### src/rtl/uart_tx.sv
// ---------------------------------------------------------------------------
// uart_tx : FIFO-buffered 8N1 UART transmitter
//
// Bytes written with a one-cycle tx_flag strobe go into a small FIFO. An FSM
// drains the FIFO one byte at a time and shifts each byte onto the serial
// line as start bit (0), eight data bits LSB first, and one stop bit (1).
// Consecutive queued bytes go out back-to-back with no idle gap.
//
// Parameters
//   BAUD_CNT_END : terminal count of the bit-period counter (bit = N+1 clocks)
//   FIFO_AW      : FIFO address width, depth = 2**FIFO_AW bytes
//
// Ports
//   sclk       : clock, all logic on the rising edge
//   s_rst_n    : asynchronous active-low reset
//   tx_data    : byte to transmit, sampled when tx_flag = 1
//   tx_flag    : one-cycle write strobe
//   rs232_tx   : registered serial line, idle high
//   tx_busy    : high while the FSM is not idle
//   fifo_full  : FIFO holds 2**FIFO_AW bytes
//   fifo_empty : FIFO holds no bytes
//   drop_flag  : one-cycle pulse after a write to a full FIFO was discarded
// ---------------------------------------------------------------------------
module uart_tx #(
  parameter int BAUD_CNT_END = 5207,
  parameter int FIFO_AW      = 4
) (
  input  logic       sclk,
  input  logic       s_rst_n,
  input  logic [7:0] tx_data,
  input  logic       tx_flag,
  output logic       rs232_tx,
  output logic       tx_busy,
  output logic       fifo_full,
  output logic       fifo_empty,
  output logic       drop_flag
);

  localparam int                 DEPTH     = 1 << FIFO_AW;
  // One spare bit keeps the width non-zero even for BAUD_CNT_END = 0.
  localparam int                 BCW       = $clog2(BAUD_CNT_END + 2);
  localparam logic [BCW-1:0]     BAUD_END  = BCW'(BAUD_CNT_END);
  localparam logic [FIFO_AW:0]   DEPTH_CNT = (FIFO_AW + 1)'(DEPTH);

  typedef enum logic [1:0] {
    IDLE  = 2'd0,
    START = 2'd1,
    DATA  = 2'd2,
    STOP  = 2'd3
  } state_t;

  // -------------------------------------------------------------------------
  // Declarations
  // -------------------------------------------------------------------------
  state_t             state;
  state_t             state_next;
  logic [BCW-1:0]     baud_cnt;
  logic [2:0]         bit_cnt;
  logic [7:0]         shift_reg;
  logic               line_next;
  logic               baud_end;
  logic               pop;
  logic               bit_adv;
  logic               push;
  logic               drop_next;

  logic [7:0]         mem [DEPTH];
  logic [FIFO_AW-1:0] wr_ptr;
  logic [FIFO_AW-1:0] rd_ptr;
  logic [FIFO_AW:0]   count;

  // Status outputs come straight from registers; tx_flag never reaches them
  // combinationally.
  assign fifo_full  = (count == DEPTH_CNT);
  assign fifo_empty = (count == '0);
  assign tx_busy    = (state != IDLE);

  assign baud_end   = (baud_cnt == BAUD_END);

  // A full FIFO still accepts a write when the FSM pops on the same edge; an
  // empty FIFO can never pop, so a write to it is always stored.
  assign push       = tx_flag && (!fifo_full || pop);
  assign drop_next  = tx_flag && fifo_full && !pop;

  // -------------------------------------------------------------------------
  // FSM next-state and control decode
  // -------------------------------------------------------------------------
  // NOTE: every signal written here gets a default first, so no path through
  // the case leaves it unassigned and no latch is inferred.
  always_comb begin
    state_next = state;
    pop        = 1'b0;
    bit_adv    = 1'b0;
    line_next  = 1'b1;
    unique case (state)
      IDLE: begin
        line_next = 1'b1;
        if (!fifo_empty) begin
          pop        = 1'b1;
          state_next = START;
        end
      end
      START: begin
        line_next = 1'b0;
        if (baud_end) state_next = DATA;
      end
      DATA: begin
        line_next = shift_reg[0];
        if (baud_end) begin
          bit_adv = 1'b1;
          if (bit_cnt == 3'd7) state_next = STOP;
        end
      end
      STOP: begin
        line_next = 1'b1;
        if (baud_end) begin
          // Chain straight into the next frame when more data is queued.
          if (!fifo_empty) begin
            pop        = 1'b1;
            state_next = START;
          end else begin
            state_next = IDLE;
          end
        end
      end
      default: state_next = IDLE;
    endcase
  end

  // -------------------------------------------------------------------------
  // FSM state register and bit timing
  // -------------------------------------------------------------------------
  // NOTE: sequential state uses non-blocking assignments so every register
  // samples pre-edge values regardless of block ordering.
  always_ff @(posedge sclk or negedge s_rst_n) begin
    if (!s_rst_n) begin
      state <= IDLE;
    end else begin
      state <= state_next;
    end
  end

  // The counter sits at zero in IDLE and clears on every terminal count, which
  // covers every state entry and every bit advance.
  always_ff @(posedge sclk or negedge s_rst_n) begin
    if (!s_rst_n) begin
      baud_cnt <= '0;
    end else if (state == IDLE || baud_end) begin
      baud_cnt <= '0;
    end else begin
      baud_cnt <= baud_cnt + 1'b1;
    end
  end

  // Wraps 7 -> 0 on the last data bit, ready for the next frame.
  always_ff @(posedge sclk or negedge s_rst_n) begin
    if (!s_rst_n) begin
      bit_cnt <= '0;
    end else if (bit_adv) begin
      bit_cnt <= bit_cnt + 1'b1;
    end
  end

  always_ff @(posedge sclk or negedge s_rst_n) begin
    if (!s_rst_n) begin
      shift_reg <= '0;
    end else if (pop) begin
      shift_reg <= mem[rd_ptr];
    end else if (bit_adv) begin
      shift_reg <= {1'b0, shift_reg[7:1]};
    end
  end

  // Registered line: follows the current state one cycle later, so a write on
  // edge N pulls the line low from edge N+2.
  always_ff @(posedge sclk or negedge s_rst_n) begin
    if (!s_rst_n) begin
      rs232_tx <= 1'b1;
    end else begin
      rs232_tx <= line_next;
    end
  end

  // -------------------------------------------------------------------------
  // FIFO
  // -------------------------------------------------------------------------
  // NOTE: the storage array has no reset; pointers and count define which
  // entries are valid, so stale contents are never read.
  always_ff @(posedge sclk) begin
    if (push) mem[wr_ptr] <= tx_data;
  end

  always_ff @(posedge sclk or negedge s_rst_n) begin
    if (!s_rst_n) begin
      wr_ptr <= '0;
      rd_ptr <= '0;
      count  <= '0;
    end else begin
      if (push) wr_ptr <= wr_ptr + 1'b1;
      if (pop)  rd_ptr <= rd_ptr + 1'b1;
      case ({push, pop})
        2'b10:   count <= count + 1'b1;
        2'b01:   count <= count - 1'b1;
        default: count <= count;
      endcase
    end
  end

  always_ff @(posedge sclk or negedge s_rst_n) begin
    if (!s_rst_n) begin
      drop_flag <= 1'b0;
    end else begin
      drop_flag <= drop_next;
    end
  end

endmodule

### config.mk
export PLATFORM = asap7
export DESIGN_NAME = uart_tx
export DESIGN_NICKNAME = d
export VERILOG_FILES = /design/src/rtl/uart_tx.sv
export SDC_FILE = /design/constraint.sdc
export NUM_CORES = 1
export LEC_CHECK = 0
export BUFFER_PORTS_ARGS = -buffer_cell BUFx3_ASAP7_75t_R
export CORE_UTILIZATION = 25
export CORNER = BC
export CTS_CLUSTER_DIAMETER = 50
export DETAILED_ROUTE_END_ITERATION = 8
export HOLD_SLACK_MARGIN = 12.0
export PLACE_DENSITY_LB_ADDON = 0.12
export SKIP_LAST_GASP = 1
export SLEW_MARGIN = 15
export SYNTH_ARGS = -nofsm -noshare
export SYNTH_HDL_FRONTEND = slang
export SYNTH_SLANG_ARGS = --single-unit
### constraint.sdc
# times in ps, capacitances in fF
create_clock -name sclk -period 360 [get_ports sclk]
set_clock_uncertainty 15 [all_clocks]
set_input_delay 18 -clock sclk [delete_from_list [all_inputs] [get_ports sclk]]
set_output_delay 18 -clock sclk [all_outputs]
set_load 0.5 [all_outputs]
==> results of run 1 <==
[worst paths after layout]
kind	to	slack [ps]	depth (start not counted)
worst min-delay path	baud_cnt[3]	12	5
worst max register to register	count[3]	45	11
worst min register to register	count[4]	28	1
max in group asynchronous	rs232_tx	253	5
min in group sclk	mem[5][6]	14	5
worst max-delay path	count[3]	45	11
[logic make-up after synthesis]
logic type / after synthesis / share of synthesized area (%)
AND/OR/NAND/NOR: 305 / 21.5
AO/OA/AOI/OAI: 285 / 24.0
flip-flops: 169 / 42.3
buffers and inverters: 153 / 9.97
XOR/XNOR: 15 / 1.97
adder cells (fa/ha/maj): 2 / 0.326
other: 1 / 0.0350
[worst max-delay path, delay by kind of cell, from the launching register on]
kind / cells / cell delay, ps
adders and majority gates: 2 / 39
buffers and inverters: 2 / 24
AOI/OAI and AO/OA: 3 / 55
xor gates and xnor gates: 1 / 21
and+or+nand+nor: 3 / 93
DFF: 1 / 54
[per-stage QoR]
step	std cells	worst slack [ps]	utilization (%)	hold slack, ps
2_1_floorplan	970	59.6	-	-22.8
3_3_place_gp	1092	49.5	25.5	21.1
3_5_place_dp	1092	46.6	25.5	21.2
4_1_cts	1170	45.8	27.6	12.3
5_1_grt	1170	33.6	27.6	12.5
6_report	1170	45.0	27.6	12.3
[routing by layer]
layer  up-vias  GRT usage, %  part of all wire, %
M7           -             0                    0
M6           0             0                    0
M5           0          1.77                  1.9
M4          33          1.88                  4.4
M3         204          10.4                   45
M2        4619          14.0                   49
M1        3151             -                    -
[cell usage in the layout, fill, tap and decap left out, types with 22 or more instances in the layout]
cell	count
INVx1	79
BUFx2	49
NAND2x1	211
BUFx3	29
OR3x1	30
OA21x2	143
DFFHQNx1	128
DFFASRHQNx1	41
TIEHIx1	41
AND3x1	22
AO21x1	43
OA211x2	63
[power by group through the flow]
stage	clock network [mW]	registers, mW	logic (mW)
global placement	0	1.42	0.957
CTS	0.850	1.40	0.990
global route	0.873	1.41	1.04
finish	0.831	1.39	0.984
floorplan	0	1.40	0.937
detailed placement	0	1.41	0.959
[final cells by class]
cell class                 instances  share of cell area, %
clock buffer                      24                   4.75
clock inverter                     7                  0.374
inverter                          79                   2.54
multi-input combinational        607                   43.8
sequential                       169                   38.8
tap                              164                   3.51
tie                               41                   1.32
timing repair buffer              79                   4.91
[synth_stat cells, types with 3 or more instances]
library cell	count	share of area [%]
OAI21x1	19	1.8
OR2x2	12	0.84
DFFHQNx1	128	30
AO21x1	43	3.0
AO21x2	7	0.57
NOR2x1	5	0.35
NAND2x1	211	15
BUFx2	35	2.0
XOR2x2	3	0.38
BUFx6f	16	1.9
OA21x2	143	12
DFFASRHQNx1	41	12
INVx1	79	2.8
BUFx3	10	0.70
XNOR2x1	4	0.56
XNOR2x2	8	1.0
AOI21x1	5	0.47
OA211x2	63	5.9
OR4x1	4	0.33
OR5x1	3	0.28
BUFx12f	12	2.5
AND3x1	22	1.5
AND2x2	16	1.1
OR3x1	30	2.1
[timing repair]
action / CTS / global route
hold buffers: 47 / 0
hold endpoints to repair: 179 / 0
setup endpoints to repair: 0 / 0
==> run summary, run 1 <==
Clock Latency Late Sink = 64 ps
Cts bufs inserted = 17
Final instance area = 136 um^2
Via count = 8007
# rows = 82
Kind of critical path = flop to flop
PostCTS Resize Cnt = 0
Reg clk slew, reported paths = 10 ps
Post-DP HPWL = 1.60 mm
CP Data Required Time = 394 ps
Max cap viols = 0
Number of primary I/O pins = 16
CP cell instances = OR4x1, OR3x1, OAI21x1, AND2x2, FAx1, INVx1, FAx1, INVx1, OA21x2, AO32x1, XNOR2x2
Largest buffer count on any clock path = 2
Reg2reg start = baud_cnt[0]
ANT nets after route = 0
CTS Root Cell = BUFx8
Endpoints failing hold = 0
First-pass GRT wire length = 4.03 mm
Status = completed
Gate power share = 30.7%
Post-Syn Area = 125 um^2
Core Area = 494 um^2
Port bufs = 15
Measured slew at the worst slew-check pin = 143 ps
TritonCTS clock tree = built
Pleak = 84.5 nW
Setup repair bufs after CTS = 0
CP arrival = 349 ps
Ratio of cells with drive above 1 in the final layout = 36.2%
PnR Total Power = 3.21 mW
Sw Share = 28.6%
Crit path capture type = flop
Final period utilization = 87.5%
Worst hold path class = input port to asynchronous set/reset pin
Max reg flops = 128
Crit path largest cell delay = 54 ps
Int Power = 2.29 mW
Setup tns final = 0 ps
Chip height = 24.4 um
RSZ-0062 raised after global routing = no
CP max FO = 6
Largest net degree at the start of global routing = 111
Total Wirelength = 2.70 mm
Post-Syn Instances = 930
WL M2 = 1.31 mm
Clock sinks = 169
Finish-stage setup viols = 0
P per Cell Area = 23500 nW/um^2
RD Place Congestion = 0.528
Global-route usage over all layers = 5.70%
Grt ovf = 0
Prevailing post-synth register cell = DFFHQNx1
Multi-input gate area in the final layout = 59.7 um^2
Clk pwr share = 25.9%
DP Area = 126 um^2
Startpoint types = flop
Warnings, synthesis = 1
Number of nets in the layout = 1007
P_sw = 0.918 mW
WL M4 = 118 um
Post-synthesis sequential area ratio = 42.3%
Pre-antenna DRT Iters = 3
Wire per inst = 2.31 um
Final min period = 315 ps
Initial drt markers = 107
Initial Util = 25.3%
ANT cells = 0
Slew headroom = 55.3%
Vias in the first global route = 7134
Fraction of registers with async set/reset = 24.3%
Max Slew Vio Count = 0
Via density = 6.84
Worst vdd ir = 5.16 mV
Slowest cell on the critical path = DFFASRHQNx1
Setup crit start = baud_cnt[0]
Syn Area/Cell = 0.135 um^2
FF+latch area = 52.9 um^2
Die X = 24.4 um
FF+latch count, synth = 169
Die area = 594 um^2
Fmax = 3170 MHz
Part of the power in registers = 43.4%
P&R area growth vs syn = 8.94%
Fillers = 2247
# DRC = 0
H-tree depth = 4
M3 WL post-DR = 1.22 mm
Synth unique cells = 33
Note: power is estimated with default switching activity, not from simulation.
==> inputs of run 2 (changes only) <==
- SETUP_SLACK_MARGIN: default -> 50.0
==> run 2 against run 1 <==
  * Worst setup slack improved by 15 ps
  * Sequential share of layout area fell by 0.17 points
  * Combinational power about the same
  * Final area up 0.45%
  * First-iteration DRC count increased by 9.3%
  * Clock power about the same
  * Critical path type unchanged
==> run summary, run 2 (synthesis results as in run 1) <==
Status = completed
Grt ovf = 0 (unchanged)
Slowest cell on the critical path = DFFASRHQNx1
GRT M2 Usage = 14.0% (about the same)
Placed Instances = 1092 (unchanged)
Max Slew Vio Count = 0 (unchanged)
RD Place Congestion = 0.528 (unchanged)
Pre-antenna DRT Iters = 3 (unchanged)
ANT cells = 0 (unchanged)
Initial drt markers = 117 (+9.3%)
CP cell instances = INVx1, OR5x2, OAI21x1, AND2x2, FAx1, INVx1, FAx1, INVx1, OA21x2, AO32x1, XNOR2x2
Ratio of cells with drive above 1 in the final layout = 36.9% (+0.67 points)
Core Area = 494 um^2 (unchanged)
Endpoints failing hold = 0 (unchanged)
Global-route usage over all layers = 5.70% (about the same)
Reg2reg path depth = 11 (unchanged)
TritonCTS clock tree = built
P&R area growth vs syn = 9.43%
Measured slew at the worst slew-check pin = 142 ps (-1.26 ps)
Max reg flops = 128 (unchanged)
Total Wirelength = 2.71 mm (+0.22%)
H-tree depth = 4 (unchanged)
Worst hold path class = input port to asynchronous set/reset pin
Reg2reg start = baud_cnt[3]
Vias in the first global route = 7160 (+0.36%)
Number of nets in the layout = 1013 (+0.60%)
Part of the power in registers = 43.4% (about the same)
Die X = 24.4 um (unchanged)
Utilization after layout = 27.7% (+0.12 points)
Via density = 6.82 (-0.29%)
Clock Latency Late Sink = 64 ps (about the same)
R2R Setup Slk = 60 ps (+15 ps)
Worst vdd ir = 5.16 mV (about the same)
Port bufs = 15 (unchanged)
RSZ-0062 raised after global routing = no
Global route hottest layer = M2
CTS Root Cell = BUFx8
Cts bufs inserted = 17 (unchanged)
CP arrival = 334 ps (-15 ps)
Slew headroom = 55.7% (+0.39 points)
Number of primary I/O pins = 16 (unchanged)
Via count = 8025 (+0.22%)
Post-DP HPWL = 1.60 mm (unchanged)
Final min period = 300 ps (-14.8 ps)
Fin cells = 1176 (+0.51%)
Crit path capture type = flop
Int Power = 2.29 mW (about the same)
Crit path largest cell delay = 50 ps (-5 ps)
Gate power share = 30.7% (about the same)
Kind of critical path = flop to flop
Chip height = 24.4 um (unchanged)
M4 track demand over resource = 1.88% (unchanged)
Finish-stage setup viols = 0 (unchanged)
Most common cell on crit path = INVx1
First-pass GRT wire length = 4.03 mm (about the same)
Sw Share = 28.6% (about the same)
P_sw = 0.919 mW (about the same)
Startpoint types = flop
Wire per inst = 2.30 um (-0.29%)
Commonest cells after routing, fill and taps aside = NAND2x1, OA21x2, DFFHQNx1, INVx1, OA211x2
M3 Track Usage GR = 10.4% (+0.025 points)
Setup tns final = 0 ps (unchanged)
Clk pwr share = 25.9% (about the same)
Reg clk slew, reported paths = 10 ps (about the same)
Clock sinks = 169 (unchanged)
Pleak = 85.6 nW (+1.2%)
Worst Setup Slack post-DPL = 46.6 ps (unchanged)
P per Cell Area = 23400 nW/um^2 (-0.43%)
# rows = 82 (unchanged)
Largest net degree at the start of global routing = 111 (unchanged)
# DRC = 0 (unchanged)
Die area = 594 um^2 (unchanged)
ANT nets after route = 0 (unchanged)
CP Data Required Time = 394 ps (about the same)
CP max FO = 7 (+1)
R2R Path End = count[3]
Final worst slack = 59.8 ps (+14.8 ps)
Largest buffer count on any clock path = 2 (unchanged)
Max cap viols = 0 (unchanged)
Commonest non-fill, non-tap cell in the layout = NAND2x1
Fmax = 3330 MHz (+4.9%)
Initial Util = 25.3% (unchanged)
Final period utilization = 83.4% (-4.1 points)
run 2: cell types whose count changed in the layout (fill, tap and decap cells not counted), sizes merged:
cell	previous run	this run
BUF	103	109
run 2: power groups by stage:
stage | clock network (mW) | logic [mW] | registers (mW)
6_report | 0.831 | 0.985 | 1.39
5_1_grt | 0.873 | 1.04 | 1.41
4_1_cts | 0.850 | 0.990 | 1.40
3_5_place_dp | 0 | 0.959 | 1.41
3_3_place_gp | 0 | 0.957 | 1.42
2_1_floorplan | 0 | 0.937 | 1.40
run 2: through the flow:
step | instance area (um^2) | total power [mW] | hold WS [ps]
2_1_floorplan | 127 | 2.33 | -22.8
3_3_place_gp | 126 | 2.37 | 21.1
3_5_place_dp | 126 | 2.37 | 21.2
4_1_cts | 137 | 3.24 | 12.3
5_1_grt | 137 | 3.32 | 12.5
6_report | 137 | 3.21 | 12.8
run 2: worst max path at each step:
| stage | cells after the start | slack (ps) | startpoint | to |
|---|---|---|---|---|
| 2_1_floorplan | 12 | 60 | count[3] | count[3] |
| 3_3_place_gp | 11 | 49 | baud_cnt[0] | count[3] |
| 3_5_place_dp | 11 | 47 | baud_cnt[0] | count[3] |
| 4_1_cts | 11 | 53 | baud_cnt[5] | count[3] |
| 5_1_grt | 11 | 50 | baud_cnt[7] | count[3] |
| 6_report | 11 | 60 | baud_cnt[3] | count[3] |
run 2: repair_timing:
item                       in CTS  in global routing
setup endpoints to repair       1                  1
pin swaps                       0                  0
setup buffers                   4                  2
gates resized for setup         0                  3
gates cloned                    0                  0
hold buffers                   47                  0
hold endpoints to repair      179                  0
run 2: area by class of cell:
cell class | instances | area [um^2]
repair buffers | 85 | 7.22
tie cells | 41 | 1.79
clock buffers | 24 | 6.47
fillers | 2246 | 357
well taps | 164 | 4.78
inverters | 79 | 3.46
multi-input cells | 607 | 59.8
clock inverters | 7 | 0.510
flip-flops and latches | 169 | 52.9
run 2: critical path, delay by kind of cell, from the launching register on:
family | cells | cell delay (ps)
flops | 1 | 50
buf+inv | 3 | 32
xor+xnor | 1 | 21
compound gates | 3 | 56
fa+ha+maj | 2 | 39
simple gates | 2 | 72
run 2: layer usage:
layer	wire length, um	vias to the layer above
M7	0	-
M6	0	0
M5	52	0
M4	120	33
M3	1220	197
M2	1310	4632
M1	-	3163
==> inputs of run 3 (changes only) <==
- clock period: 360 -> 240 ps (I/O delays scaled with it)
==> run 3 against run 2 <==
  * The flow now finishes with violations (setup timing)
  * Sequential power up 58%
  * First-iteration DRC count up 32%
  * Worst setup slack worse by 96 ps
==> run summary, run 3 (synthesis results as in run 1) <==
Global route hottest layer = M2
RD Place Congestion = 0.530 (+0.34%)
Min-Delay Endpoint = mem[13][6]
Slowest cell on the critical path = DFFASRHQNx1
Die X = 24.4 um (unchanged)
Global-route usage over all layers = 6.48% (+0.78 points)
R2R Path End = count[3]
CP cell instances = OR4x1, OR3x2, OAI21x1, AND2x4, FAx1, INVx1, FAx1, INVx1, OA21x2, AO32x1, XNOR2x2
# rows = 82 (unchanged)
Placed Instances = 1157 (+6.0%)
Worst vdd ir = 7.60 mV (+47%)
Utilization after layout = 31.6% (+3.9 points)
PnR Total Power = 5.27 mW (+64%)
GRT M2 Usage = 15.6% (+1.5 points)
Failing checks = setup timing
Slew headroom = 56.4% (+0.69 points)
CP Data Required Time = 269 ps (-125 ps)
Status = finished, violations left
First-pass GRT wire length = 4.57 mm (+13%)
M4 track demand over resource = 1.62% (-0.27 points)
Cts bufs inserted = 17 (unchanged)
R2R Setup Slk = -36 ps (-96 ps)
Crit path capture type = flop
Worst hold stages = 6
Commonest cells after routing, fill and taps aside = OA21x2, DFFHQNx1, NAND2x2, NAND2x1, INVx1
Initial drt markers = 155 (+32%)
Final worst slack = -35.9 ps (-95.7 ps)
Fin cells = 1273 (+8.2%)
Via density = 6.64 (-2.7%)
Initial Util = 25.3% (unchanged)
Reg2reg start = baud_cnt[2]
ANT cells = 0 (unchanged)
Core Area = 494 um^2 (unchanged)
TritonCTS clock tree = built
Delay-heaviest family, CP = simple AND/OR/NAND/NOR gates
Via count = 8455 (+5.4%)
Vias in the first global route = 7766 (+8.5%)
Wire per inst = 2.45 um (+6.6%)
Reg clk slew, reported paths = 11 ps (about the same)
Clock sinks = 169 (unchanged)
Crit path largest cell delay = 43 ps (-7 ps)
Largest net degree at the start of global routing = 42 (-62%)
Max cap viols = 0 (unchanged)
Worst hold path class = input port to flop
RSZ-0062 raised after global routing = yes
P&R area growth vs syn = 24.6%
Final period utilization = 115% (+32 points)
CP arrival = 305 ps (-30 ps)
Setup crit start = baud_cnt[2]
Max reg flops = 128 (unchanged)
Reg2reg path depth = 11 (unchanged)
Final min period = 276 ps (-24.3 ps)
CP Buf/Inv Count = 2 (-1)
Pleak = 116 nW (+36%)
Ratio of cells with drive above 1 in the final layout = 53.8% (+17 points)
Clock Latency Late Sink = 64 ps (about the same)
Worst Setup Slack post-DPL = -30.1 ps (-76.7 ps)
Number of nets in the layout = 1109 (+9.5%)
Finish-stage setup viols = 151 (+151)
ANT nets after route = 0 (unchanged)
Commonest non-fill, non-tap cell in the layout = OA21x2
CTS Root Cell = BUFx8
Number of primary I/O pins = 16 (unchanged)
Endpoints failing hold = 0 (unchanged)
# DRC = 0 (unchanged)
P per Cell Area = 33800 nW/um^2 (+44%)
Startpoint types = flop
Pre-antenna DRT Iters = 4 (+1)
Kind of critical path = flop to flop
Post-DP HPWL = 1.83 mm (+14%)
Max Slew Vio Count = 0 (unchanged)
Grt ovf = 0 (unchanged)
Final instance area = 156 um^2 (+14%)
H-tree depth = 4 (unchanged)
Hold path start = tx_data[6]
Total Wirelength = 3.12 mm (+15%)
Chip height = 24.4 um (unchanged)
M3 Track Usage GR = 12.6% (+2.2 points)
Port bufs = 15 (unchanged)
DP Area = 134 um^2 (+6.6%)
Largest buffer count on any clock path = 2 (unchanged)
CP max FO = 2 (-5)
Die area = 594 um^2 (unchanged)
Fmax = 3620 MHz (+8.8%)
Measured slew at the worst slew-check pin = 140 ps (-2.21 ps)
run 3: cell count changes in the layout (fill, tap and decap cells not counted), sizes merged:
cell	before	now
BUF	109	207
INV	86	83
NOR2	5	6
OA21	143	144
run 3: final cells by class:
class,instances,area (um^2)
fill,2323,338
multi-input combinational,609,66.9
sequential,169,52.9
timing repair buffer,179,18.8
clock buffer,28,7.10
tap,164,4.78
inverter,79,3.46
tie,41,1.79
clock inverter,4,0.306
run 3: report_power, final:
part / internal [mW] / switching, mW
Clock: 0.839 / 0.469
Sequential: 1.76 / 0.439
Combinational: 1.11 / 0.654
run 3: repair_timing:
| action | 4_1_cts | 5_1_grt |
|---|---|---|
| endpoints found under the hold margin | 179 | 0 |
| hold buffers | 41 | 0 |
| cloned | 15 | 6 |
| resized for setup | 61 | 94 |
| setup buffers | 13 | 9 |
| pin swaps | 22 | 21 |
| setup endpoints to repair | 167 | 170 |
run 3: stage by stage:
stage,hold slack [ps],setup TNS [ps]
3_5_place_dp,14.9,-2774
2_1_floorplan,-28.8,-1034
6_report,17.1,-4377
4_1_cts,12.2,-3488
3_3_place_gp,14.4,-2876
5_1_grt,15.6,-5525
run 3: metal layers:
metal | vias to the layer above | routed length, um
M2 | 4865 | 1400
M6 | 0 | 0
M1 | 3360 | -
M7 | - | 0
M3 | 193 | 1540
M5 | 0 | 54
M4 | 37 | 126
run 3: worst max path at each step:
stage	depth (start not counted)	to	slack [ps]
floorplan	11	count[3]	-53
global placement	11	count[3]	-30
detailed placement	11	count[3]	-30
CTS	11	count[3]	-36
global route	10	mem[5][1]	-44
finish	11	count[3]	-36
run 3: worst min-delay path: stages:
cell and delay [ps]:
BUFx2 10, BUFx2 12, BUFx2 12, BUFx3 11, BUFx2 24, OA21x2 23
